This run uses the IHP SG13G2 PDK with a modified .lib file. The gates' delay, capacitance and power values were changed, so the results differ from those of the original IHP SG13G2. The other PDK files (.lef, .gds, wire RC) are unchanged.

### config.mk
export PLATFORM = ihp-sg13g2
export DESIGN_NAME = alu_fpga_harness_flat
export DESIGN_NICKNAME = d
export VERILOG_FILES = /design/src/rtl/alu_fpga_harness_if.sv /design/src/rtl/alu_fpga_harness.sv /design/src/flat_wrapper.sv
export SDC_FILE = /design/constraint.sdc
export NUM_CORES = 1
export LEC_CHECK = 0
export BUFFER_PORTS_ARGS = -buffer_cell sg13g2_buf_1
export CORE_AREA = 18 18 246 249
export DETAILED_ROUTE_END_ITERATION = 7
export DIE_AREA = 0 0 264 267
export GPL_TIMING_DRIVEN = 0
export LIB_FILES = /design/modified/sg13g2_stdcell_typ_1p20V_25C.lib
export PLACE_DENSITY = 0.61
export SLEW_MARGIN = 20
export SYNTH_ARGS = -nofsm -noshare
export SYNTH_HDL_FRONTEND = slang
export SYNTH_SLANG_ARGS = --single-unit
### constraint.sdc
create_clock -name CLOCK_50 -period 4.15 [get_ports CLOCK_50]
set_input_delay 0.6225 -clock CLOCK_50 [delete_from_list [all_inputs] [get_ports CLOCK_50]]
set_output_delay 0.6225 -clock CLOCK_50 [all_outputs]
set_load 0.005 [all_outputs]
### src/rtl/alu_fpga_harness_if.sv
// Bus between the harness and an external combinational ALU under test.
interface alu_fpga_harness_if #(
   parameter int DW   = 32,
   parameter int OP_W = 4
);
   logic [DW-1:0]   alu_portA;
   logic [DW-1:0]   alu_portB;
   logic [OP_W-1:0] alu_op;
   logic [DW-1:0]   alu_portOut;
   logic            alu_flagZero;
   logic            alu_flagNeg;
   logic            alu_flagOvf;

   modport master (
      output alu_portA, alu_portB, alu_op,
      input  alu_portOut, alu_flagZero, alu_flagNeg, alu_flagOvf
   );

   modport slave (
      input  alu_portA, alu_portB, alu_op,
      output alu_portOut, alu_flagZero, alu_flagNeg, alu_flagOvf
   );
endinterface

### src/rtl/alu_fpga_harness.sv
// Board harness for an ALU: keys/switches load operands and op, execute once or
// sweep all ops, and LEDs page through the result and flags.
module alu_fpga_harness #(
   parameter int DW         = 32,
   parameter int OP_W       = 4,
   parameter int NUM_OPS    = 16,
   parameter int DB_CYC     = 65536,
   parameter int SWEEP_HOLD = 50000000
) (
   input  logic                CLOCK_50,
   input  logic                RST,
   input  logic [3:0]          KEY,
   input  logic [17:0]         SW,
   output logic [17:0]         LEDR,
   output logic [7:0]          LEDG,
   alu_fpga_harness_if.master  alu
);

   localparam int PAGES = DW / 16;
   localparam int DBW   = $clog2(DB_CYC);
   localparam int HW    = (SWEEP_HOLD > 1) ? $clog2(SWEEP_HOLD) : 1;
   localparam logic [DBW-1:0]  DB_LAST   = DBW'(DB_CYC - 1);
   localparam logic [HW-1:0]   HOLD_LAST = HW'(SWEEP_HOLD - 1);
   localparam logic [OP_W-1:0] OP_LAST   = OP_W'(NUM_OPS - 1);
   localparam logic [1:0]      PAGE_LAST = 2'(PAGES - 1);

   typedef enum logic [2:0] {
      ST_LOAD_A, ST_LOAD_B, ST_LOAD_OP, ST_EXEC, ST_SHOW, ST_SWEEP
   } state_t;

   logic [3:0]     r_key_s1, r_key_s2, r_db_level, r_press;
   logic [DBW-1:0] r_db_cnt [4];
   logic [3:0]     w_fall;

   state_t          r_state, w_state_nxt;
   logic [DW-1:0]   r_a, r_b, r_res;
   logic [OP_W-1:0] r_op;
   logic            r_flag_z, r_flag_n, r_flag_o;
   logic [1:0]      r_page;
   logic [HW-1:0]   r_hold;
   logic [63:0]     w_disp;
   logic            w_clr, w_swp, w_nxt, w_dat, w_hold_end;

   // NOTE: sequential state is always assigned with <= so every flop samples pre-edge values.
   always_ff @(posedge CLOCK_50) begin
      if (RST) begin
         r_key_s1   <= '1;
         r_key_s2   <= '1;
         r_db_level <= '1;
         r_press    <= '0;
         for (int i = 0; i < 4; i++) r_db_cnt[i] <= '0;
      end else begin
         r_key_s1 <= KEY;
         r_key_s2 <= r_key_s1;
         r_press  <= w_fall;
         for (int i = 0; i < 4; i++) begin
            if (r_key_s2[i] == r_db_level[i]) begin
               r_db_cnt[i] <= '0;
            end else if (r_db_cnt[i] == DB_LAST) begin
               r_db_cnt[i]   <= '0;
               r_db_level[i] <= r_key_s2[i];
            end else begin
               r_db_cnt[i] <= r_db_cnt[i] + DBW'(1);
            end
         end
      end
   end

   // NOTE: every always_comb output gets a default first so no latch can be inferred.
   always_comb begin
      w_fall = '0;
      for (int i = 0; i < 4; i++)
         w_fall[i] = r_db_level[i] & ~r_key_s2[i] & (r_db_cnt[i] == DB_LAST);
   end

   // Only the highest-priority press of a cycle survives.
   assign w_clr      = r_press[3];
   assign w_swp      = r_press[2] & ~r_press[3];
   assign w_nxt      = r_press[1] & ~|r_press[3:2];
   assign w_dat      = r_press[0] & ~|r_press[3:1];
   assign w_hold_end = (r_hold == HOLD_LAST);

   always_ff @(posedge CLOCK_50) begin
      if (RST) r_state <= ST_LOAD_A;
      else     r_state <= w_state_nxt;
   end

   always_comb begin
      w_state_nxt = r_state;
      if (w_clr) begin
         w_state_nxt = ST_LOAD_A;
      end else begin
         case (r_state)
            ST_LOAD_A:  if (w_swp) w_state_nxt = ST_SWEEP; else if (w_nxt) w_state_nxt = ST_LOAD_B;
            ST_LOAD_B:  if (w_swp) w_state_nxt = ST_SWEEP; else if (w_nxt) w_state_nxt = ST_LOAD_OP;
            ST_LOAD_OP: if (w_swp) w_state_nxt = ST_SWEEP; else if (w_nxt) w_state_nxt = ST_EXEC;
            ST_EXEC:    w_state_nxt = ST_SHOW;
            ST_SHOW:    if (w_swp) w_state_nxt = ST_SWEEP; else if (w_nxt) w_state_nxt = ST_LOAD_A;
            ST_SWEEP:   if (w_swp || (w_hold_end && r_op == OP_LAST)) w_state_nxt = ST_SHOW;
            default:    w_state_nxt = ST_LOAD_A;
         endcase
      end
   end

   always_ff @(posedge CLOCK_50) begin
      if (RST || w_clr) begin
         r_a      <= '0;
         r_b      <= '0;
         r_op     <= '0;
         r_res    <= '0;
         r_flag_z <= 1'b0;
         r_flag_n <= 1'b0;
         r_flag_o <= 1'b0;
         r_page   <= '0;
         r_hold   <= '0;
      end else begin
         if (w_state_nxt != r_state)
            r_page <= '0;
         else if (r_state == ST_SHOW && w_dat)
            r_page <= (r_page == PAGE_LAST) ? 2'd0 : r_page + 2'd1;

         case (r_state)
            ST_LOAD_A:  if (w_dat) r_a  <= (r_a << 16) | DW'(SW[15:0]);
            ST_LOAD_B:  if (w_dat) r_b  <= (r_b << 16) | DW'(SW[15:0]);
            ST_LOAD_OP: if (w_dat) r_op <= SW[OP_W-1:0];
            ST_EXEC: begin
               r_res    <= alu.alu_portOut;
               r_flag_z <= alu.alu_flagZero;
               r_flag_n <= alu.alu_flagNeg;
               r_flag_o <= alu.alu_flagOvf;
            end
            ST_SWEEP: begin
               if (!w_swp) begin
                  if (w_hold_end) begin
                     r_hold   <= '0;
                     r_res    <= r_res ^ alu.alu_portOut;
                     r_flag_z <= r_flag_z | alu.alu_flagZero;
                     r_flag_n <= r_flag_n | alu.alu_flagNeg;
                     r_flag_o <= r_flag_o | alu.alu_flagOvf;
                     if (r_op != OP_LAST) r_op <= r_op + OP_W'(1);
                  end else begin
                     r_hold <= r_hold + HW'(1);
                  end
               end
            end
            default: ;
         endcase

         if (r_state != ST_SWEEP && w_state_nxt == ST_SWEEP) begin
            r_op     <= '0;
            r_res    <= '0;
            r_flag_z <= 1'b0;
            r_flag_n <= 1'b0;
            r_flag_o <= 1'b0;
            r_hold   <= '0;
         end
      end
   end

   always_comb begin
      w_disp = '0;
      case (r_state)
         ST_LOAD_A:  w_disp[DW-1:0]   = r_a;
         ST_LOAD_B:  w_disp[DW-1:0]   = r_b;
         ST_LOAD_OP: w_disp[OP_W-1:0] = r_op;
         default:    w_disp[DW-1:0]   = r_res;
      endcase
   end

   assign alu.alu_portA = r_a;
   assign alu.alu_portB = r_b;
   assign alu.alu_op    = r_op;

   assign LEDR = {r_page, w_disp[{r_page, 4'b0000} +: 16]};
   assign LEDG = {4'(r_op), (r_state == ST_SWEEP), r_flag_o, r_flag_n, r_flag_z};

   wire w_unused = &{1'b0, SW[17:16]};

endmodule
### src/flat_wrapper.sv
// flat-port wrapper written by rule: the top's interface ports become plain ports
module alu_fpga_harness_flat 
#(
   parameter int DW         = 32,
   parameter int OP_W       = 4,
   parameter int NUM_OPS    = 16,
   parameter int DB_CYC     = 65536,
   parameter int SWEEP_HOLD = 50000000
)
  (CLOCK_50, RST, KEY, SW, LEDR, LEDG, alu_alu_portA, alu_alu_portB, alu_alu_op, alu_alu_portOut, alu_alu_flagZero, alu_alu_flagNeg, alu_alu_flagOvf);
  alu_fpga_harness_if #(.DW(DW), .OP_W(OP_W)) alu_i ();
  input  logic CLOCK_50;
  input  logic RST;
  input  logic [3:0] KEY;
  input  logic [17:0] SW;
  output logic [17:0] LEDR;
  output logic [7:0] LEDG;
  output wire logic [$bits(alu_i.alu_portA)-1:0] alu_alu_portA;
  output wire logic [$bits(alu_i.alu_portB)-1:0] alu_alu_portB;
  output wire logic [$bits(alu_i.alu_op)-1:0] alu_alu_op;
  input wire logic [$bits(alu_i.alu_portOut)-1:0] alu_alu_portOut;
  input wire logic [$bits(alu_i.alu_flagZero)-1:0] alu_alu_flagZero;
  input wire logic [$bits(alu_i.alu_flagNeg)-1:0] alu_alu_flagNeg;
  input wire logic [$bits(alu_i.alu_flagOvf)-1:0] alu_alu_flagOvf;
  assign alu_alu_portA = alu_i.alu_portA;
  assign alu_alu_portB = alu_i.alu_portB;
  assign alu_alu_op = alu_i.alu_op;
  assign alu_i.alu_portOut = alu_alu_portOut;
  assign alu_i.alu_flagZero = alu_alu_flagZero;
  assign alu_i.alu_flagNeg = alu_alu_flagNeg;
  assign alu_i.alu_flagOvf = alu_alu_flagOvf;
  alu_fpga_harness #(.DW(DW), .OP_W(OP_W), .NUM_OPS(NUM_OPS), .DB_CYC(DB_CYC), .SWEEP_HOLD(SWEEP_HOLD)) u_core (.CLOCK_50(CLOCK_50), .RST(RST), .KEY(KEY), .SW(SW), .LEDR(LEDR), .LEDG(LEDG), .alu(alu_i));
endmodule
### ihp-sg13g2_excerpts/config.mk
# From ihp-sg13g2/config.mk (excerpt)
# The design's config.mk overrides what is set with ?=.
export DONT_USE_CELLS += \
sg13g2_lgcp_1 \
sg13g2_sighold \
sg13g2_slgcp_1 \
sg13g2_dfrbp_2
export IO_PLACER_V ?= Metal2
export IO_PLACER_H ?= Metal3
export CORE_MARGIN ?= 17.5
export PLACE_DENSITY ?= 0.65
export MIN_ROUTING_LAYER    ?= Metal2
export MAX_ROUTING_LAYER    ?= Metal5
### ihp-sg13g2_excerpts/tech.lef
# From ihp-sg13g2/lef/sg13g2_tech.lef (excerpt)
LAYER Metal2
  TYPE ROUTING ;
  DIRECTION VERTICAL ;
  PITCH 0.48 ;
  WIDTH 0.20 ;
END Metal2
LAYER Metal3
  TYPE ROUTING ;
  DIRECTION HORIZONTAL ;
  PITCH 0.42 ;
  WIDTH 0.20 ;
END Metal3
LAYER Metal4
  TYPE ROUTING ;
  DIRECTION VERTICAL ;
  PITCH 0.48 ;
  WIDTH 0.20 ;
END Metal4
LAYER Metal5
  TYPE ROUTING ;
  DIRECTION HORIZONTAL ;
  PITCH 0.42 ;
  WIDTH 0.20 ;
END Metal5
# From ihp-sg13g2/lef/sg13g2_stdcell.lef (excerpt)
SITE CoreSite
  CLASS CORE ;
  SIZE 0.48 BY 3.78 ;
END CoreSite
### ihp-sg13g2_excerpts/setRC.tcl
# From ihp-sg13g2/setRC.tcl (excerpt)
# kohm/um and pF/um, for estimates until the routed wires are extracted.
set_layer_rc -layer Metal2 -resistance 2.53519E-03 -capacitance 1.69121E-04
set_layer_rc -layer Metal3 -resistance 1.54329E-03 -capacitance 1.82832E-04
set_layer_rc -layer Metal4 -resistance 6.31424E-04 -capacitance 1.66454E-04
set_layer_rc -layer Metal5 -resistance 6.84051E-04 -capacitance 8.57431E-05
set_wire_rc -signal -resistance 2.07259E-03 -capacitance 1.73072E-04
set_wire_rc -clock -resistance 2.48603E-03 -capacitance 1.44812E-04
### ihp-sg13g2_excerpts/modified/cells.lib
/* modified .lib: these are not the original PDK's values */
/* Excerpt of the modified library that the flow read. Cells: for some kinds of gate, the type with
   the most instances after synthesis of the first run. Some cells of the worst setup path after
   layout of the first run are included. Some of that path's arcs have their delay table, with only
   the index points near the path's slews and loads. Where several tables fit an arc's edges, the
   slowest sets its delay; tables that set no delay on this path are left out. The other tables are
   samples, cut to their first index points. Other cells, attributes and tables are omitted. */
/* /design/modified/sg13g2_stdcell_typ_1p20V_25C.lib (modified) */
library (sg13g2_stdcell_typ_1p20V_25C) {
  delay_model : table_lookup;
  capacitive_load_unit (1,pf);
  leakage_power_unit : "1pW";
  time_unit : "1ns";
  voltage_unit : "1V";
  nom_voltage : 1.2;
  power_lut_template (POWER_7x7ds1) {
    variable_1 : input_transition_time;
    variable_2 : total_output_net_capacitance;
  }
  lu_table_template (TIMING_DELAY_7x7ds1) {
    variable_1 : input_net_transition;
    variable_2 : total_output_net_capacitance;
  }
  power_lut_template (passive_POWER_7x1ds1) {
    variable_1 : input_transition_time;
  }
  cell (sg13g2_a21oi_1) {
    area : 9.072;
    cell_leakage_power : 207.203;
    pin (Y) {
      direction : "output";
      function : "!((A1*A2)+B1)";
      max_capacitance : 0.3;
      timing () {
        related_pin : "A2";
        timing_sense : negative_unate;
        timing_type : combinational;
        cell_fall (TIMING_DELAY_7x7ds1) {
          index_1 ("0.0966, 0.174, 0.3294");
          index_2 ("0.001, 0.0234, 0.039");
          values ( \
            "0.0906565, 0.219479, 0.300155", \
            "0.11432, 0.259904, 0.343827", \
            "0.147232, 0.326571, 0.420244" \
          );
        }
      }
      internal_power () {
        related_pin : "B1";
        rise_power (POWER_7x7ds1) {
          index_1 ("0.0186, 0.0966, 0.174");
          index_2 ("0.001, 0.0234");
          values ( \
            "0.00284417, 0.00341164", \
            "0.00276878, 0.00309601", \
            "0.00296408, 0.00299893" \
          );
        }
      }
    }
    pin (A1) {
      direction : "input";
      capacitance : 0.00217002;
    }
    pin (A2) {
      direction : "input";
      capacitance : 0.00219563;
    }
    pin (B1) {
      direction : "input";
      capacitance : 0.00207237;
    }
  }
  cell (sg13g2_a221oi_1) {
    area : 14.5152;
    pin (Y) {
      direction : "output";
      function : "!((A1*A2)+(B1*B2)+C1)";
      max_capacitance : 0.3;
      timing () {
        related_pin : "B2";
        timing_sense : negative_unate;
        timing_type : combinational;
        when : "(A1 * !A2 * B1 * !C1)";
        cell_rise (TIMING_DELAY_7x7ds1) {
          index_1 ("0.0186, 0.0966");
          index_2 ("0.001, 0.0234, 0.039");
          values ( \
            "0.13417, 0.383625, 0.555191", \
            "0.170334, 0.421988, 0.59397" \
          );
        }
      }
    }
    pin (A1) {
      direction : "input";
      capacitance : 0.00213592;
    }
    pin (A2) {
      direction : "input";
      capacitance : 0.00216178;
    }
    pin (B1) {
      direction : "input";
      capacitance : 0.00210566;
    }
    pin (B2) {
      direction : "input";
      capacitance : 0.00217482;
    }
    pin (C1) {
      direction : "input";
      capacitance : 0.00205625;
    }
  }
  cell (sg13g2_and4_1) {
    area : 14.5152;
    cell_leakage_power : 355.467;
    pin (X) {
      direction : "output";
      function : "(A*B*C*D)";
      max_capacitance : 0.3;
      timing () {
        related_pin : "A";
        timing_sense : positive_unate;
        timing_type : combinational;
        cell_rise (TIMING_DELAY_7x7ds1) {
          index_1 ("0.0186, 0.0966, 0.174");
          index_2 ("0.001, 0.0234, 0.039");
          values ( \
            "0.194569, 0.336272, 0.414193", \
            "0.246001, 0.388876, 0.466659", \
            "0.288007, 0.43245, 0.510751" \
          );
        }
      }
    }
    pin (A) {
      direction : "input";
      capacitance : 0.00236977;
    }
    pin (B) {
      direction : "input";
      capacitance : 0.00249579;
    }
    pin (C) {
      direction : "input";
      capacitance : 0.00249119;
    }
    pin (D) {
      direction : "input";
      capacitance : 0.00249915;
    }
  }
  cell (sg13g2_buf_1) {
    area : 7.2576;
    cell_leakage_power : 306.681;
    pin (X) {
      direction : "output";
      function : "A";
      max_capacitance : 0.3;
      timing () {
        related_pin : "A";
        timing_sense : positive_unate;
        timing_type : combinational;
        cell_rise (TIMING_DELAY_7x7ds1) {
          index_1 ("0.0186, 0.0966, 0.174, 0.3294, 0.6408");
          index_2 ("0.001, 0.0234, 0.039");
          values ( \
            "0.0675932, 0.156828, 0.216092", \
            "0.112845, 0.20295, 0.26231", \
            "0.141152, 0.232259, 0.291506", \
            "0.180755, 0.275677, 0.334813", \
            "0.233996, 0.338651, 0.397279" \
          );
        }
      }
    }
    pin (A) {
      direction : "input";
      capacitance : 0.00156174;
    }
  }
  cell (sg13g2_dfrbpq_1) {
    area : 48.9888;
    cell_leakage_power : 1097.61;
    pin (Q) {
      direction : "output";
      function : "IQ";
      max_capacitance : 0.3;
      timing () {
        related_pin : "CLK";
        timing_sense : non_unate;
        timing_type : rising_edge;
        cell_fall (TIMING_DELAY_7x7ds1) {
          index_1 ("0.0186, 0.0966");
          index_2 ("0.001, 0.0234, 0.039");
          values ( \
            "0.268456, 0.363865, 0.424092", \
            "0.333896, 0.429524, 0.489989" \
          );
        }
      }
    }
    pin (CLK) {
      direction : "input";
      capacitance : 0.00227114;
      internal_power () {
        rise_power (passive_POWER_7x1ds1) {
          index_1 ("0.0186, 0.0966");
          values ( \
            "0.0149132, 0.0143917" \
          );
        }
      }
    }
    pin (D) {
      direction : "input";
      capacitance : 0.00116409;
    }
    pin (RESET_B) {
      direction : "input";
      capacitance : 0.00417106;
    }
    ff (IQ,IQN) {
      clear : "RESET_B'";
      clocked_on : "CLK";
      next_state : "D";
    }
  }
  cell (sg13g2_inv_1) {
    area : 5.4432;
    cell_leakage_power : 158.768;
    pin (Y) {
      direction : "output";
      function : "!(A)";
      max_capacitance : 0.3;
      timing () {
        related_pin : "A";
        timing_sense : negative_unate;
        timing_type : combinational;
        cell_rise (TIMING_DELAY_7x7ds1) {
          index_1 ("0.0186, 0.0966, 0.174");
          index_2 ("0.001, 0.0234");
          values ( \
            "0.0353713, 0.146023", \
            "0.0685134, 0.219092", \
            "0.08507, 0.276972" \
          );
        }
      }
    }
    pin (A) {
      direction : "input";
      capacitance : 0.00226529;
    }
  }
  cell (sg13g2_mux2_1) {
    area : 18.144;
    cell_leakage_power : 485.288;
    pin (X) {
      direction : "output";
      function : "(!S*A0)+(S*A1)";
      max_capacitance : 0.3;
      timing () {
        related_pin : "A0";
        timing_sense : positive_unate;
        timing_type : combinational;
        cell_rise (TIMING_DELAY_7x7ds1) {
          index_1 ("0.0186, 0.0966");
          index_2 ("0.001, 0.0234, 0.039");
          values ( \
            "0.0777625, 0.147273, 0.190965", \
            "0.112718, 0.182556, 0.226343" \
          );
        }
      }
    }
    pin (A0) {
      direction : "input";
      capacitance : 0.00291958;
    }
    pin (A1) {
      direction : "input";
      capacitance : 0.00302884;
    }
    pin (S) {
      direction : "input";
      capacitance : 0.00530283;
    }
  }
  cell (sg13g2_nand2_1) {
    area : 7.2576;
    cell_leakage_power : 167.366;
    pin (Y) {
      direction : "output";
      function : "!(A*B)";
      max_capacitance : 0.3;
      timing () {
        related_pin : "A";
        timing_sense : negative_unate;
        timing_type : combinational;
        cell_rise (TIMING_DELAY_7x7ds1) {
          index_1 ("0.0186, 0.0966, 0.174");
          index_2 ("0.001, 0.0234");
          values ( \
            "0.0424827, 0.162429", \
            "0.0817295, 0.242189", \
            "0.101315, 0.305386" \
          );
        }
      }
      internal_power () {
        related_pin : "B";
        rise_power (POWER_7x7ds1) {
          index_1 ("0.0186, 0.0966, 0.174");
          index_2 ("0.001, 0.0234, 0.039");
          values ( \
            "0.00255114, 0.0027441, 0.00271182", \
            "0.00235163, 0.00256606, 0.00257286", \
            "0.00250378, 0.00248541, 0.00253394" \
          );
        }
      }
    }
    pin (A) {
      direction : "input";
      capacitance : 0.00202015;
    }
    pin (B) {
      direction : "input";
      capacitance : 0.00208468;
    }
  }
  cell (sg13g2_nor2_1) {
    area : 7.2576;
    cell_leakage_power : 207.309;
    pin (Y) {
      direction : "output";
      function : "!(A+B)";
      max_capacitance : 0.3;
    }
    pin (A) {
      direction : "input";
      capacitance : 0.00258458;
    }
    pin (B) {
      direction : "input";
      capacitance : 0.0024812;
    }
  }
  cell (sg13g2_nor2b_2) {
    area : 12.7008;
    pin (Y) {
      direction : "output";
      function : "!(A+!B_N)";
      max_capacitance : 0.6;
      timing () {
        related_pin : "A";
        timing_sense : negative_unate;
        timing_type : combinational;
        cell_rise (TIMING_DELAY_7x7ds1) {
          index_1 ("0.0966, 0.174");
          index_2 ("0.001, 0.0468");
          values ( \
            "0.0954279, 0.376172", \
            "0.114768, 0.438629" \
          );
        }
      }
    }
    pin (A) {
      direction : "input";
      capacitance : 0.0048209;
    }
    pin (B_N) {
      direction : "input";
      capacitance : 0.0022784;
    }
  }
  cell (sg13g2_o21ai_1) {
    area : 9.072;
    cell_leakage_power : 192.493;
    pin (Y) {
      direction : "output";
      function : "!((A1+A2)*B1)";
      max_capacitance : 0.3;
      timing () {
        related_pin : "A1";
        timing_sense : negative_unate;
        timing_type : combinational;
        cell_rise (TIMING_DELAY_7x7ds1) {
          index_1 ("0.0186, 0.0966, 0.174");
          index_2 ("0.001, 0.0234");
          values ( \
            "0.127667, 0.427128", \
            "0.182115, 0.489021", \
            "0.217518, 0.541991" \
          );
        }
      }
    }
    pin (A1) {
      direction : "input";
      capacitance : 0.00242752;
    }
    pin (A2) {
      direction : "input";
      capacitance : 0.00240523;
    }
    pin (B1) {
      direction : "input";
      capacitance : 0.00231093;
    }
  }
  cell (sg13g2_or2_1) {
    area : 9.072;
    cell_leakage_power : 152.81;
    pin (X) {
      direction : "output";
      function : "(A+B)";
      max_capacitance : 0.3;
      timing () {
        related_pin : "A";
        timing_sense : positive_unate;
        timing_type : combinational;
        cell_rise (TIMING_DELAY_7x7ds1) {
          index_1 ("0.0186, 0.0966, 0.174");
          index_2 ("0.001, 0.0234, 0.039");
          values ( \
            "0.108224, 0.234895, 0.318286", \
            "0.179578, 0.307254, 0.390747", \
            "0.225594, 0.354939, 0.438353" \
          );
        }
      }
    }
    pin (A) {
      direction : "input";
      capacitance : 0.00190094;
    }
    pin (B) {
      direction : "input";
      capacitance : 0.00176878;
    }
  }
  cell (sg13g2_tiehi) {
    area : 7.2576;
    cell_leakage_power : 78.9699;
    pin (L_HI) {
      direction : "output";
      function : "1";
    }
  }
  cell (sg13g2_xor2_1) {
    area : 14.5152;
    cell_leakage_power : 447.257;
    pin (X) {
      direction : "output";
      function : "(A^B)";
      max_capacitance : 0.3;
      timing () {
        related_pin : "A";
        timing_sense : non_unate;
        timing_type : combinational;
        cell_rise (TIMING_DELAY_7x7ds1) {
          index_1 ("0.0186, 0.0966, 0.174");
          index_2 ("0.001, 0.0234");
          values ( \
            "0.0822167, 0.266934", \
            "0.122275, 0.313274", \
            "0.14679, 0.352282" \
          );
        }
      }
    }
    pin (A) {
      direction : "input";
      capacitance : 0.00591763;
    }
    pin (B) {
      direction : "input";
      capacitance : 0.00528968;
    }
  }
}
(results with the modified .lib)
=== Yosys cells after proc, flatten, opt, wreduce, memory -nomap -nowiden ===
Memories as Yosys holds them, arrays and structs flattened.
Cells that the tools add are included.

* Memory bits (writable): 64
* Register bits: 150
* Memories kept: 1
* Output and inout port bits: 94
* Input port bits: 59

{| class="wikitable"
|+ Memories
! memory !! depth !! width !! rd ports !! clocked after memory_dff !! wr ports !! line !! text
|-
| u_core.r_db_cnt || 4 || 16 || 4 || 0 || 4 || alu_fpga_harness.sv:32 || <nowiki>logic [DBW-1:0] r_db_cnt [4];</nowiki>
|}

* Equal/unequal tests: 24
* Reduce and logical (&&, ||, !) cells: 23
* Add/sub/neg operators: 7
* Shifts and indexed selects: 1
* Muxes and demuxes: 90
* Bitwise gates (word level): 39

{| class="wikitable"
|+ Operators by type and width
! kind !! number
|-
| two-way mux 16 bit || 12
|-
| case mux 28 bit (3 select lines) || 1
|-
| adder 16 x 1 -> 16 bit, second input constant || 4
|-
| == test 16 bit, second input constant || 4
|-
| two-way mux 32 bit || 2
|-
| bitwise OR 32 x 16 -> 32 bit || 2
|-
| case mux 32 bit (2 select lines) || 1
|-
| variable part select 64 x 7 -> 16 bit || 1
|-
| two-way mux 1 bit || 52
|-
| bitwise XOR 32 bit || 1
|-
| two-way mux 3 bit || 10
|-
| adder 26 x 1 -> 26 bit, second input constant || 1
|-
| == test 26 bit, second input constant || 1
|-
| two-way mux 26 bit || 1
|-
| case mux 3 bit (6 select lines) || 1
|-
| two-way mux 4 bit || 4
|-
| bitwise OR 1 bit || 15
|-
| AND reduction 2 bit || 7
|-
| case mux 4 bit (3 select lines) || 1
|-
| AND 1 bit || 11
|-
| NOT 1 bit || 10
|-
| == test 3 bit, second input constant || 3
|-
| case mux 4 bit (2 select lines) || 1
|-
| == test 3 x 2 -> 1 bit, second input constant || 2
|-
| other kinds (22) || 36
|}

=== Logic depth before layout (Yosys ltp) ===
Gate-level depths: netlist of the first run.

* Depth after elaboration: 10
* Depth in mapped cells: 10
* Depth with buffers taken out: 6

=== Least setup slack after synthesis of the first run ===
OpenSTA, ideal clock, no wires.

* Path type: reg-to-reg
* From: reg u_core.r_hold[4]
* To: reg u_core.r_hold[23]
* Library setup time: 0.221 ns
* Data required time: 3.929 ns
* Setup slack: 1.602 ns
* Arrival time: 2.327 ns
* Cell stages (with the launch flop): 9
* Cells stage by stage: dfrbpq_1 buf_2 nand4_1 or4_1 buf_2 nor4_2 nand4_1 xnor2_1 nor2b_2

* Word-level cells in the longest chain between the ends: 9

{| class="wikitable"
|+ Ends and longest elaborated chain
! element !! line !! text
|-
| start, declared || alu_fpga_harness.sv:40 || <nowiki>logic [HW-1:0] r_hold;</nowiki>
|-
| start signal, assigned || alu_fpga_harness.sv:142 || <nowiki>r_hold <= r_hold + HW'(1);</nowiki>
|-
| == test 26 bit || alu_fpga_harness.sv:81 || <nowiki>assign w_hold_end = (r_hold == HOLD_LAST);</nowiki>
|-
| logical AND 1 bit || alu_fpga_harness.sv:99 || <nowiki>ST_SWEEP: if (w_swp || (w_hold_end && r_op == OP_LAST)) w_state_nxt = ST_SHOW;</nowiki>
|-
| logical OR 1 bit || alu_fpga_harness.sv:99 ||
|-
| two-way mux 3 bit || alu_fpga_harness.sv:99 ||
|-
| case mux 3 bit (6 select lines) || alu_fpga_harness.sv:93 || <nowiki>case (r_state)</nowiki>
|-
| two-way mux 3 bit || alu_fpga_harness.sv:90 || <nowiki>if (w_clr) begin</nowiki>
|-
| == test 3 bit || alu_fpga_harness.sv:149 || <nowiki>if (r_state != ST_SWEEP && w_state_nxt == ST_SWEEP) begin</nowiki>
|-
| logical AND 1 bit || alu_fpga_harness.sv:149 ||
|-
| OR reduction 2 bit (no source line) || n/a ||
|}

Several ways; a longest one is shown, not always the timed one.
A chain may end at the register's enable or synchronous reset.

=== Worst setup path after layout of the first run ===
* From: reg u_core.r_state[1]
* To: out LEDR[1]

* Word-level cells in the longest chain between the ends: 3

{| class="wikitable"
|+ Ends and longest elaborated chain
! element !! line !! text
|-
| start, declared || alu_fpga_harness.sv:35 || <nowiki>state_t r_state, w_state_nxt;</nowiki>
|-
| start signal, assigned || alu_fpga_harness.sv:85 || <nowiki>else r_state <= w_state_nxt;</nowiki>
|-
| == test 3 x 2 -> 1 bit (tied with other cells) || alu_fpga_harness.sv:162 || <nowiki>case (r_state)</nowiki>
|-
| case mux 4 bit (3 select lines) / case mux 28 bit (3 select lines) (equally long branches) || alu_fpga_harness.sv:162 ||
|-
| variable part select 64 x 7 -> 16 bit (*) || alu_fpga_harness.sv:174 || <nowiki>assign LEDR = {r_page, w_disp[{r_page, 4'b0000} +: 16]};</nowiki>
|-
| end, declared || flat_wrapper.sv:16 || <nowiki>output logic [17:0] LEDR;</nowiki>
|}

Mark *: on every way between the ends. The rest lies on a longest branch, timed or not.

=== The excerpt's cells in the synthesized netlist of the first run ===
{| class="wikitable"
|+ Instances and area
! cell !! number !! area of all instances (um^2)
|-
| dfrbpq_1 || 214 || 10483.6
|-
| a21oi_1 || 178 || 1614.8
|-
| nand2_1 || 172 || 1248.3
|-
| nor2_1 || 132 || 958.0
|-
| buf_1 || 118 || 856.4
|-
| xor2_1 || 52 || 754.8
|-
| or2_1 || 21 || 190.5
|-
| a221oi_1 || 20 || 290.3
|-
| inv_1 || 20 || 108.9
|-
| o21ai_1 || 13 || 117.9
|-
| and4_1 || 9 || 130.6
|-
| mux2_1 || 5 || 90.7
|-
| nor2b_2 || 1 || 12.7
|-
| tiehi || 1 || 7.3
|-
| other types (19) || 323 || 3625.7
|-
| all cells || 1279 || 20490.5
|}

=== Cell delays on the worst setup path of the routed design of the first run ===
With extracted wires. A load is pins plus wire; the timer also models wire resistance, so a delay can differ from the table's value at that load.

* Path type: reg-to-output
* Clock arrival at the launching flip-flop: 0.3987 ns

{| class="wikitable"
|+ Arc by arc
! cell !! arc !! transitions !! wire delay to the input (ns) !! input slew (ns) !! fanout !! output load (pF) !! arc delay (ns)
|-
| dfrbpq_1 || CLK to Q || rise to fall || 0.0000 || 0.0352 || 1 || 0.0038 || 0.2943
|-
| buf_2 || A to X || fall to fall || 0.0000 || 0.0381 || 3 || 0.0096 || 0.1111
|-
| buf_1 || A to X || fall to fall || 0.0000 || 0.0378 || 8 || 0.0335 || 0.1888
|-
| nor2b_2 || A to Y || fall to rise || 0.0002 || 0.1486 || 4 || 0.0159 || 0.2090
|-
| nor2b_1 || B_N to Y || rise to rise || 0.0002 || 0.1827 || 1 || 0.0022 || 0.2526
|-
| buf_1 || A to X || rise to rise || 0.0000 || 0.1115 || 5 || 0.0234 || 0.2084
|-
| buf_1 || A to X || rise to rise || 0.0002 || 0.1386 || 3 || 0.0146 || 0.1830
|-
| buf_1 || A to X || rise to rise || 0.0002 || 0.0944 || 8 || 0.0350 || 0.2452
|-
| buf_1 || A to X || rise to rise || 0.0003 || 0.2015 || 3 || 0.0120 || 0.1930
|-
| buf_1 || A to X || rise to rise || 0.0001 || 0.0830 || 8 || 0.0389 || 0.2535
|-
| a21oi_1 || A2 to Y || rise to fall || 0.0002 || 0.2226 || 1 || 0.0052 || 0.1540
|-
| a221oi_1 || B2 to Y || fall to rise || 0.0000 || 0.0957 || 1 || 0.0192 || 0.3737
|-
| buf_1 || A to X || rise to rise || 0.0005 || 0.3692 || 1 || 0.0085 || 0.2198
|}

* Arrival time: 3.2873 ns
* Data required time: 3.5275 ns
* Setup slack: 0.2402 ns

(results with the modified .lib)
==> results.md, run 1 <==
* Worst setup slack after layout at about 0.24 ns
* First-pass GRT wire length at about 70000 microns
* Sequential fraction of the synthesis area at about half
* Routed wire per std cell at ~27 microns
* Cell with the most instances after synthesis: dfrbpq_1
* CP max stage cell: a221oi_1
* CP Capture Type: output pin
* Routed wl Metal3 at 20600 microns
* Initial antenna violation count at 0
* PD cells at ~230 mW/mm^2
* Cts hold-fix bufs at 0
* Worst skew pair latency at around 0.41 ns
* Cells on worst reg2reg path at 12
* Final min period at 3.91 ns
* Synth area leaders: dfrbpq_1 51%, a21oi_1 7.9%, nand2_1 6.1%, nor2_1 4.7%, buf_1 4.2%
* Hold Path Origin: alu_alu_flagOvf
* Drt pass-1 iters at 5
* CTS H-Tree Depth at 2
* Most frequent CP cell: buf_1
* Final nets at about 1.8k
* Yosys top cell area share at between 50% and 60%
* Clock sink total at about 210
* Req. time, crit path at about 3.5 ns
* Clock-pin slew on the worst setup and hold paths at roughly 0.04 ns
* Post-route worst hold slack at between 0.4 and 0.5 ns
* Flops & latches, synth at approximately 210
* Input/output buffers at 149
* Bufs on Longest Clock Path at 3
* Largest net degree at the start of global routing at 9
* Critical Path Start: u_core.r_state[1]
* Max stage delay on crit path at around 0.37 ns
* Crit path buf inv count at 8
* Row count at 60
* Global Route Usage Sum at under 10%
* WL final at between 40000 and 50000 microns
* Netlist Area Pre-Place at 0.0205 sq mm
* Max Used Layer: Metal5
* CP delay by family, top: buffers and inverters
* Dpl ws at roughly 0.60 ns
* CP startpoint kind: flop
* RR Startpoint: u_core.r_hold[13]
* CTS tree: done
* Tightest Hold Check Type: input port to flop
* Cells on Worst Hold Path at 3
* DRT iter0 DRCs at 516
* Die width at roughly 260 microns
* Tcrit/Tclk final at around 94%
* Ys flop type: dfrbpq_1
* Least-Margin Pin Slew at roughly 0.82 ns
* Remaining global-route overflow at 0
* WHS Endpoint: u_core.r_flag_o
* Mapped Cells at 1279
* Num ports at 153
* Routed vias at about 10k
* Worst setup path category: flop to output pin
* Tap cells at 0
* Status: complete, no violations
* Average cell area after synthesis at approximately 16 sq um
* Final TNS setup at 0 ns
* CP Max Fanout at 8
* Die footprint at 0.0705 sq mm
* Max Clock Freq at 256 MHz
* Arrival @ worst endpoint at roughly 3.3 ns
* TritonCTS buffer count at 32
* Post-synth top cells: 214 x dfrbpq_1, 178 x a21oi_1, 172 x nand2_1
* CTS Root Cell: buf_8
* Vias in the first global route at around 10k
* Routability cong. at about 0.47
* Initial Util at 39.7%
* Warnings, synthesis at 1
* R2R Path End: u_core.r_res[3]
* Post-detailed-route count of antenna-violating nets at 0
* DR DRC count at 0
* Max-fanout violation count at 0
* Setup Buffers After CTS at 0
* Vias per cell at roughly 5.7
* Reg2Reg Setup Slack at 0.54 ns
* Endpoints failing hold at 0
* Proportion of layout cells with a drive suffix above 1 at around 4.6%
* Area Overhead vs Synth at 22.3%
* Unique masters post-synth at 33
* Metal4 routed WL at about 1700 microns
* Metal2 layer wirelength in the final routing at 24600 microns
* Final setup violation count at 0
* Max transition margin at approximately 67%
* Core area at about 0.052 sq mm
* Die height at about 270 microns
* RSZ-0062 raised after global routing: no
* Slew Viols, Final at 0
* Final antenna diode count at 0
* Pleak at 2670 nW
* Max Cap Viol at 0
* Post-synth top area cell: dfrbpq_1
* HPWL after DPL at ~38000 microns
* Worst-path cell chain: buf_2 -> buf_1 -> nor2b_2 -> nor2b_1 -> buf_1 -> buf_1 -> buf_1 -> buf_1 -> buf_1 -> a21oi_1 -> a221oi_1 -> buf_1
* Clock skew at just under 0.02 ns
* Peak VDD IR at between 6 and 7 mV
[report_power, final]
part / internal, mW / switching [mW] / total (mW)
Sequential: 3.75 / 0.00105 / 3.75
Combinational: 0.0257 / 0.0509 / 0.0769
Clock: 1.43 / 0.508 / 1.94
[routing by layer]
metal / GRT usage, % / vias up
Metal5: 0 / -
Metal4: 0.259 / 2
Metal3: 13.6 / 217
Metal2: 21.3 / 4558
Metal1: - / 5273
[worst min-delay path, cell delays in order]
cell and delay (ns):
buf_1 0.07, o21ai_1 0.07, a21oi_1 0.07
[area by class of cell]
type                    count  area, sq um
plain buffers             145         1140
fillers                  3039        26500
flip-flops and latches    214        10500
multi-input cells         899         8750
inverters                  20          109
repair buffers            223         1620
clock inverters             1         7.26
tie cells                 214         1550
clock buffers              33         1390
[repair_timing]
action / in CTS / in global routing
setup endpoints to repair: 0 / 3
hold endpoints to repair: 0 / 0
resized for setup: 0 / 1
[logic make-up (layout without fill, tap and decap cells)]
| kind of cell | count (synthesis) | count (layout) | share of synthesized area (%) |
|---|---|---|---|
| XOR/XNOR | 88 | 88 | 6.23 |
| AND/OR/NAND/NOR | 527 | 527 | 22.2 |
| flip-flops | 214 | 214 | 51.2 |
| multiplexers | 5 | 5 | 0.443 |
| other | 1 | 214 | 0.0354 |
| buffers and inverters | 165 | 422 | 6.12 |
| AO/OA/AOI/OAI | 279 | 279 | 13.8 |
[state kept, by name, indices dropped and copies added, names as in the netlist, 2 cells and up]
signal	count
u_core.r_press	4
u_core.r_res	32
u_core.r_key_s1	4
u_core.alu.alu_portA	32
u_core.r_db_level	4
u_core.alu.alu_portB	32
u_core.r_db_cnt	64
u_core.r_key_s2	4
u_core.alu.alu_op	4
u_core.r_hold	26
u_core.r_state	3
u_core.r_page	2
[stage by stage]
stage               instance area, sq um  instances  utilization (%)  total power, mW
floorplan                          22000       1492                -             3.83
detailed placement                 23700       1715             45.8             3.87
finish                             25100       1749             48.6             5.77
CTS                                25100       1749             48.5             5.79
global placement                   23100       1641             44.8             3.86
global route                       25100       1749             48.6             5.88
[how the worst max path moves through the flow]
stage / to / slack, ns / cells after the start
2_1_floorplan: u_core.r_hold[23] / 1.60 / 8
3_3_place_gp: u_core.r_res[31] / 1.03 / 10
3_5_place_dp: u_core.r_res[1] / 0.60 / 12
4_1_cts: LEDR[1] / 0.20 / 12
5_1_grt: LEDR[1] / 0.01 / 12
6_report: LEDR[1] / 0.24 / 12
[cells in the final DEF (no fill, tap or decap), types with 5 or more instances in the layout]
cell / Yosys / routed
a21o_1: 34 / 34
a21oi_1: 178 / 178
a221oi_1: 20 / 20
a22oi_1: 34 / 34
and2_1: 6 / 6
and3_1: 5 / 5
and4_1: 9 / 9
buf_1: 118 / 341
buf_16: 0 / 28
buf_2: 24 / 24
buf_8: 3 / 8
dfrbpq_1: 214 / 214
inv_1: 20 / 20
mux2_1: 5 / 5
nand2_1: 172 / 172
nand2b_1: 13 / 13
nand3_1: 54 / 54
nand4_1: 28 / 28
nor2_1: 132 / 132
nor2_2: 11 / 11
nor2b_1: 7 / 6
nor3_1: 10 / 10
nor4_1: 42 / 42
o21ai_1: 13 / 13
or2_1: 21 / 21
tiehi: 1 / 214
xnor2_1: 36 / 36
xor2_1: 52 / 52
Note: power is estimated with default switching activity, not from simulation.
==> run 2: changes to the inputs <==
Settings changed: CORE_AREA 18 18 246 249 to 18 18 233 236, DIE_AREA 0 0 264 267 to 0 0 251 254, PLACE_DENSITY 0.61 to 0.67, TNS_END_PERCENT set to 30.
(results with the modified .lib)
==> run 2 against run 1 <==
Combinational power up 0.9%. Clock power is essentially flat. Sequential power barely moved. Largest cell class unchanged. Critical path depth unchanged. Hold slack worse by 0.0016 ns.
==> results.md, run 2 (same netlist as run 1, synthesis figures left out) <==
* WHS Endpoint: u_core.alu.alu_portB[10]
* Worst skew pair latency at 0.40 ns (about the same)
* CTS tree: done
* Arrival @ worst endpoint at 3.24 ns (-0.05 ns)
* CP max stage cell: a221oi_1
* Max transition margin at 61.7% (-5.7 points)
* Finished Layout Cells at 1749 (unchanged)
* Routed wire per std cell at 26.7 microns (-0.68%)
* Most frequent cells in the layout: 341 x buf_1, 214 x dfrbpq_1, 214 x tiehi, 178 x a21oi_1, 172 x nand2_1
* Input/output buffers at 149 (unchanged)
* Status: complete, no violations
* Initial Util at 44.3% (+4.6 points)
* Largest net degree at the start of global routing at 9 (unchanged)
* Row count at 57 (-5.0%)
* Pleak at 2210 nW (-17%)
* Final nets at 1808 (unchanged)
* Placed Cells at 1715 (unchanged)
* Core area at 0.0462 sq mm (-10%)
* Slew Viols, Final at 0 (unchanged)
* Max stage delay on crit path at 0.35 ns (-0.02 ns)
* Post-layout util at 54.2% (+5.6 points)
* CP Capture Type: output pin
* R2R Path End: u_core.r_hold[25]
* Worst-path cell chain: buf_2 -> buf_1 -> nor2b_2 -> nor2b_1 -> buf_1 -> buf_1 -> buf_1 -> buf_1 -> buf_1 -> a22oi_1 -> a221oi_1 -> buf_1
* DR DRC count at 0 (unchanged)
* CP startpoint kind: flop
* Max Clock Freq at 259 MHz (+1.1%)
* Cells on Worst Hold Path at 3 (unchanged)
* Most frequent CP cell: buf_1
* First-pass GRT wire length at 70800 microns (-0.61%)
* WL final at 46600 microns (-0.68%)
* Vias in the first global route at 10.1k (-1.5%)
* Routability cong. at 0.520 (+12%)
* Endpoints failing hold at 0 (unchanged)
* Cells on worst reg2reg path at 9 (-3)
* Worst setup path category: flop to output pin
* Most flops, register: u_core.r_db_cnt
* Number of fill cells at 2601 (-14%)
* RSZ-0062 raised after global routing: no
* Area Overhead vs Synth at 22.3% (unchanged)
* CTS Root Cell: buf_8
* RR Startpoint: u_core.r_hold[13]
* Vias per cell at 5.80 (+0.91%)
* HPWL after DPL at 37800 microns (-0.69%)
* Reg2Reg Setup Slack at 0.62 ns (+0.08 ns)
* Crit path buf inv count at 8 (unchanged)
* CP Max Fanout at 8 (unchanged)
* Register area at 0.0105 sq mm (unchanged)
* Routed vias at 10.1k (+0.91%)
* CP delay by family, top: buffers and inverters
* Max-fanout violation count at 0 (unchanged)
* Tcrit/Tclk final at 93.2% (-1.0 points)
* Num ports at 153 (unchanged)
* TritonCTS buffer count at 32 (unchanged)
* Largest register FFs at 64 (unchanged)
* Tap cells at 0 (unchanged)
* Die width at 251 microns (-4.9%)
* Max Cap Viol at 0 (unchanged)
* Tightest Hold Check Type: input port to flop
* Proportion of layout cells with a drive suffix above 1 at 4.63% (unchanged)
* Global Route Usage Sum at 9.49% (+0.87 points)
* Most common cell after layout, fill and taps aside: buf_1
* Initial antenna violation count at 0 (unchanged)
* Clock sink total at 214 (unchanged)
* Die height at 254 microns (-4.9%)
* Drt pass-1 iters at 4 (-1)
* Clock skew at 0.0222 ns (+0.00243 ns)
* Die footprint at 0.0638 sq mm (-9.6%)
* Remaining global-route overflow at 0 (unchanged)
* Req. time, crit path at 3.53 ns (about the same)
* Final min period at 3.87 ns (-0.0430 ns)
* Footprint of the multi-input gates at 0.00875 sq mm (unchanged)
* Final antenna diode count at 0 (unchanged)
* PD cells at 230 mW/mm^2 (about the same)
* CTS H-Tree Depth at 2 (unchanged)
* DRT iter0 DRCs at 667 (+29%)
* Final setup violation count at 0 (unchanged)
* Hold Path Origin: SW[10]
* Least-Margin Pin Slew at 0.959 ns (+0.142 ns)
* Peak VDD IR at 6.72 mV (+4.6%)
* Final TNS setup at 0 ns (unchanged)
* Clock-pin slew on the worst setup and hold paths at 0.04 ns (about the same)
* Bufs on Longest Clock Path at 3 (unchanged)
* Post-detailed-route count of antenna-violating nets at 0 (unchanged)
run 2: cell counts in the layout (fill, tap and decap cells not counted):
No cell type changed its count.
run 2: layout make-up:
class	instances	share of cell area [%]
flip-flops and latches	214	41.8
multi-input cells	899	34.9
repair buffers	223	6.46
tie cells	214	6.20
clock buffers	33	5.54
plain buffers	145	4.57
inverters	20	0.435
clock inverters	1	0.0290
run 2: layer usage:
metal	up-vias	routed length, microns	global-route usage (%)
Metal3	265	19800	14.6
Metal1	5258	-	-
Metal4	0	1810	0.187
Metal5	-	0	0
Metal2	4618	25100	24.1
run 2: repair_timing:
action | CTS | global route
hold buffers | 0 | 0
setup endpoints to repair | 0 | 2
setup buffers | 0 | 0
resized for setup | 0 | 1
run 2: worst max path at each step:
| stage | cells past startpoint | endpoint | startpoint |
|---|---|---|---|
| after global routing | 12 | LEDR[1] | u_core.r_state[1] |
| after global placement | 9 | LEDR[0] | u_core.r_state[1] |
| after floorplan | 8 | u_core.r_hold[23] | u_core.r_hold[4] |
| after detailed placement | 12 | LEDR[1] | u_core.r_state[1] |
| final | 12 | LEDR[14] | u_core.r_state[1] |
| after CTS | 12 | LEDR[1] | u_core.r_state[1] |
run 2: through the flow:
stage / total power [mW] / hold slack, ns / area [sq um] / worst slack, ns
3_3_place_gp: 3.86 / 0.491 / 23100 / 1.07
4_1_cts: 5.78 / 0.474 / 25100 / 0.198
6_report: 5.77 / 0.498 / 25100 / 0.283
3_5_place_dp: 3.87 / 0.492 / 23700 / 0.632
2_1_floorplan: 3.83 / 0.461 / 22000 / 1.60
5_1_grt: 5.87 / 0.457 / 25100 / 0.0861
run 2: worst register-to-register path, delay by kind of cell, from the launching register on:
kind                   cells  stage delay (ns)
AND/OR/NAND/NOR            6             2.39
buffers and inverters      3             0.57
flip-flops                 1             0.32
run 2: power by group:
part | switching (mW) | total (mW) | internal [mW]
sequential | 0.00109 | 3.75 | 3.75
combinational | 0.0516 | 0.0776 | 0.0257
clock | 0.507 | 1.94 | 1.43
total | 0.560 | 5.77 | 5.21
==> run 3: changes to the inputs <==
Settings changed: REMOVE_ABC_BUFFERS set to 1.
(results with the modified .lib)
==> run 3 against run 2 <==
Clock power barely moved. Largest cell class unchanged. Utilization is 1.6 points lower. Hold slack better by 0.0080 ns. Power about the same. Largest power group unchanged. Final cell count decreased by 5.3%. Non-clock buffer count fell by 93.
==> results.md, run 3 (same netlist as run 1, synthesis figures left out) <==
* Num ports at 153 (unchanged)
* Final nets at 1715 (-5.1%)
* Cells on Worst Hold Path at 3 (unchanged)
* CP Max Fanout at 8 (unchanged)
* Slew Viols, Final at 0 (unchanged)
* Remaining global-route overflow at 0 (unchanged)
* WHS Endpoint: u_core.alu.alu_portA[11]
* Metal4 routed WL at 2570 microns (+42%)
* Final setup violation count at 0 (unchanged)
* Peak VDD IR at 7.65 mV (+14%)
* CP startpoint kind: flop
* Most frequent cells in the layout: 270 x buf_1, 214 x dfrbpq_1, 214 x tiehi, 178 x a21oi_1, 172 x nand2_1
* Final antenna diode count at 0 (unchanged)
* Worst setup path category: flop to flop
* Input/output buffers at 150 (+0.67%)
* First-pass GRT wire length at 69400 microns (-1.9%)
* Post-detailed-route count of antenna-violating nets at 0 (unchanged)
* DRT iter0 DRCs at 671 (+0.60%)
* Placed Cells at 1618 (-5.7%)
* Tcrit/Tclk final at 94.0% (+0.79 points)
* CTS H-Tree Depth at 2 (unchanged)
* Status: complete, no violations
* RR Startpoint: u_core.r_state[0]
* Final min period at 3.90 ns (+0.0326 ns)
* Reg2Reg Setup Slack at 0.25 ns (-0.37 ns)
* Core area at 0.0462 sq mm (unchanged)
* Arrival @ worst endpoint at 4.07 ns (+0.83 ns)
* WL final at 45700 microns (-2.0%)
* Footprint of the multi-input gates at 0.00876 sq mm (+0.10%)
* Most common cell after layout, fill and taps aside: buf_1
* Die footprint at 0.0638 sq mm (unchanged)
* Row count at 57 (unchanged)
* Max transition margin at 65.0% (+3.3 points)
* Tightest Hold Check Type: input port to flop
* Global Route Usage Sum at 9.26% (-0.23 points)
* Die height at 254 microns (unchanged)
* PD cells at 237 mW/mm^2 (+3.0%)
* Largest register FFs at 64 (unchanged)
* Max-fanout violation count at 0 (unchanged)
* Clock-pin slew on the worst setup and hold paths at 0.04 ns (about the same)
* Routed wl Metal3 at 21000 microns (+6.2%)
* R2R Path End: u_core.r_hold[19]
* CTS Root Cell: buf_8
* Drt pass-1 iters at 5 (+1)
* Number of fill cells at 2630 (+1.1%)
* Proportion of layout cells with a drive suffix above 1 at 3.68% (-0.95 points)
* Max Cap Viol at 0 (unchanged)
* Routability cong. at 0.474 (-8.9%)
* Register area at 0.0105 sq mm (unchanged)
* Hold Path Origin: SW[11]
* Metal2 layer wirelength in the final routing at 22100 microns (-12%)
* Routed wire per std cell at 27.6 microns (+3.5%)
* CP Capture Type: flop
* Cells on worst reg2reg path at 14 (+5)
* TritonCTS buffer count at 32 (unchanged)
* Req. time, crit path at 4.32 ns (+0.79 ns)
* Endpoints failing hold at 0 (unchanged)
* Max Clock Freq at 256 MHz (-0.84%)
* Worst setup slack after layout at 0.251 ns (-0.0326 ns)
* Clock skew at 0.0159 ns (-0.00629 ns)
* Vias per cell at 5.95 (+2.5%)
* CTS tree: done
* Initial Util at 44.3% (unchanged)
* Vias in the first global route at 9828 (-2.2%)
* Most flops, register: u_core.r_db_cnt
* Cts hold-fix bufs at 0 (unchanged)
* HPWL after DPL at 35500 microns (-6.0%)
* Bufs on Longest Clock Path at 3 (unchanged)
* RSZ-0062 raised after global routing: no
* Clock sink total at 214 (unchanged)
* Least-Margin Pin Slew at 0.877 ns (-0.0821 ns)
* Pleak at 2250 nW (+1.5%)
* Area Overhead vs Synth at 18.6%
* Initial antenna violation count at 0 (unchanged)
* Die width at 251 microns (unchanged)
* Critical Path Start: u_core.r_state[0]
* Routed vias at 9846 (-2.9%)
* Tap cells at 0 (unchanged)
* Finished Layout Cells at 1656 (-5.3%)
* Worst skew pair latency at 0.39 ns (about the same)
* DR DRC count at 0 (unchanged)
* Largest net degree at the start of global routing at 9 (unchanged)
* Dpl ws at -0.477 ns (-1.11 ns)
* Final Power at 5.76 mW (about the same)
## run 3: worst max path at each step
stage	end	slack, ns	depth (start not counted)
floorplan	u_core.r_hold[19]	-1.62	6
global route	u_core.r_hold[19]	0.03	14
global placement	u_core.r_hold[19]	-5.74	6
CTS	u_core.r_hold[19]	0.05	14
detailed placement	u_core.r_hold[19]	-0.48	14
finish	u_core.r_hold[19]	0.25	14
## run 3: cell type report
type | instances | area share (%)
multi-input cells | 899 | 36.0
clock inverters | 1 | 0.0299
tie cells | 214 | 6.39
repair buffers | 275 | 8.25
clock buffers | 33 | 5.71
flip-flops and latches | 214 | 43.1
inverters | 20 | 0.448
## run 3: metal layers
layer   GRT usage, %  vias up  share of wire [%]
Metal4         0.388        0                5.6
Metal3          15.2      348                 46
Metal2          22.0     4420                 48
Metal1             -     5078                  -
Metal5             0        -                  0
## run 3: through the flow
stage,instance area (sq um),setup TNS [ns],utilization [%],hold slack (ns)
after detailed placement,22900,-3.98,49.4,0.496
final,24300,0,52.6,0.506
after global placement,22000,-611.91,47.5,0.485
after floorplan,20900,-78.91,-,0.487
after CTS,24300,0,52.5,0.481
after global routing,24300,0,52.6,0.489
## run 3: worst max-delay path, cell delays in order, from the launching register on
cell and delay (ns):
dfrbpq_1 0.36, buf_1 0.27, nor2b_2 0.34, nor2b_1 0.26, buf_1 0.27, buf_2 0.27
a221oi_1 0.14, o21ai_1 0.23, buf_2 0.24, buf_2 0.23, buf_2 0.22, buf_1 0.23
or2_2 0.28, buf_2 0.22, nor2_1 0.12
## run 3: repair_timing
item	4_1_cts	5_1_grt
pin swaps	0	1
endpoints found under the setup margin	11	9
setup buffers	0	4
resized for setup	6	2
## run 3: power by group
group / switching [mW] / internal (mW)
clock: 0.508 / 1.43
sequential: 0.00170 / 3.75
combinational: 0.0489 / 0.0226
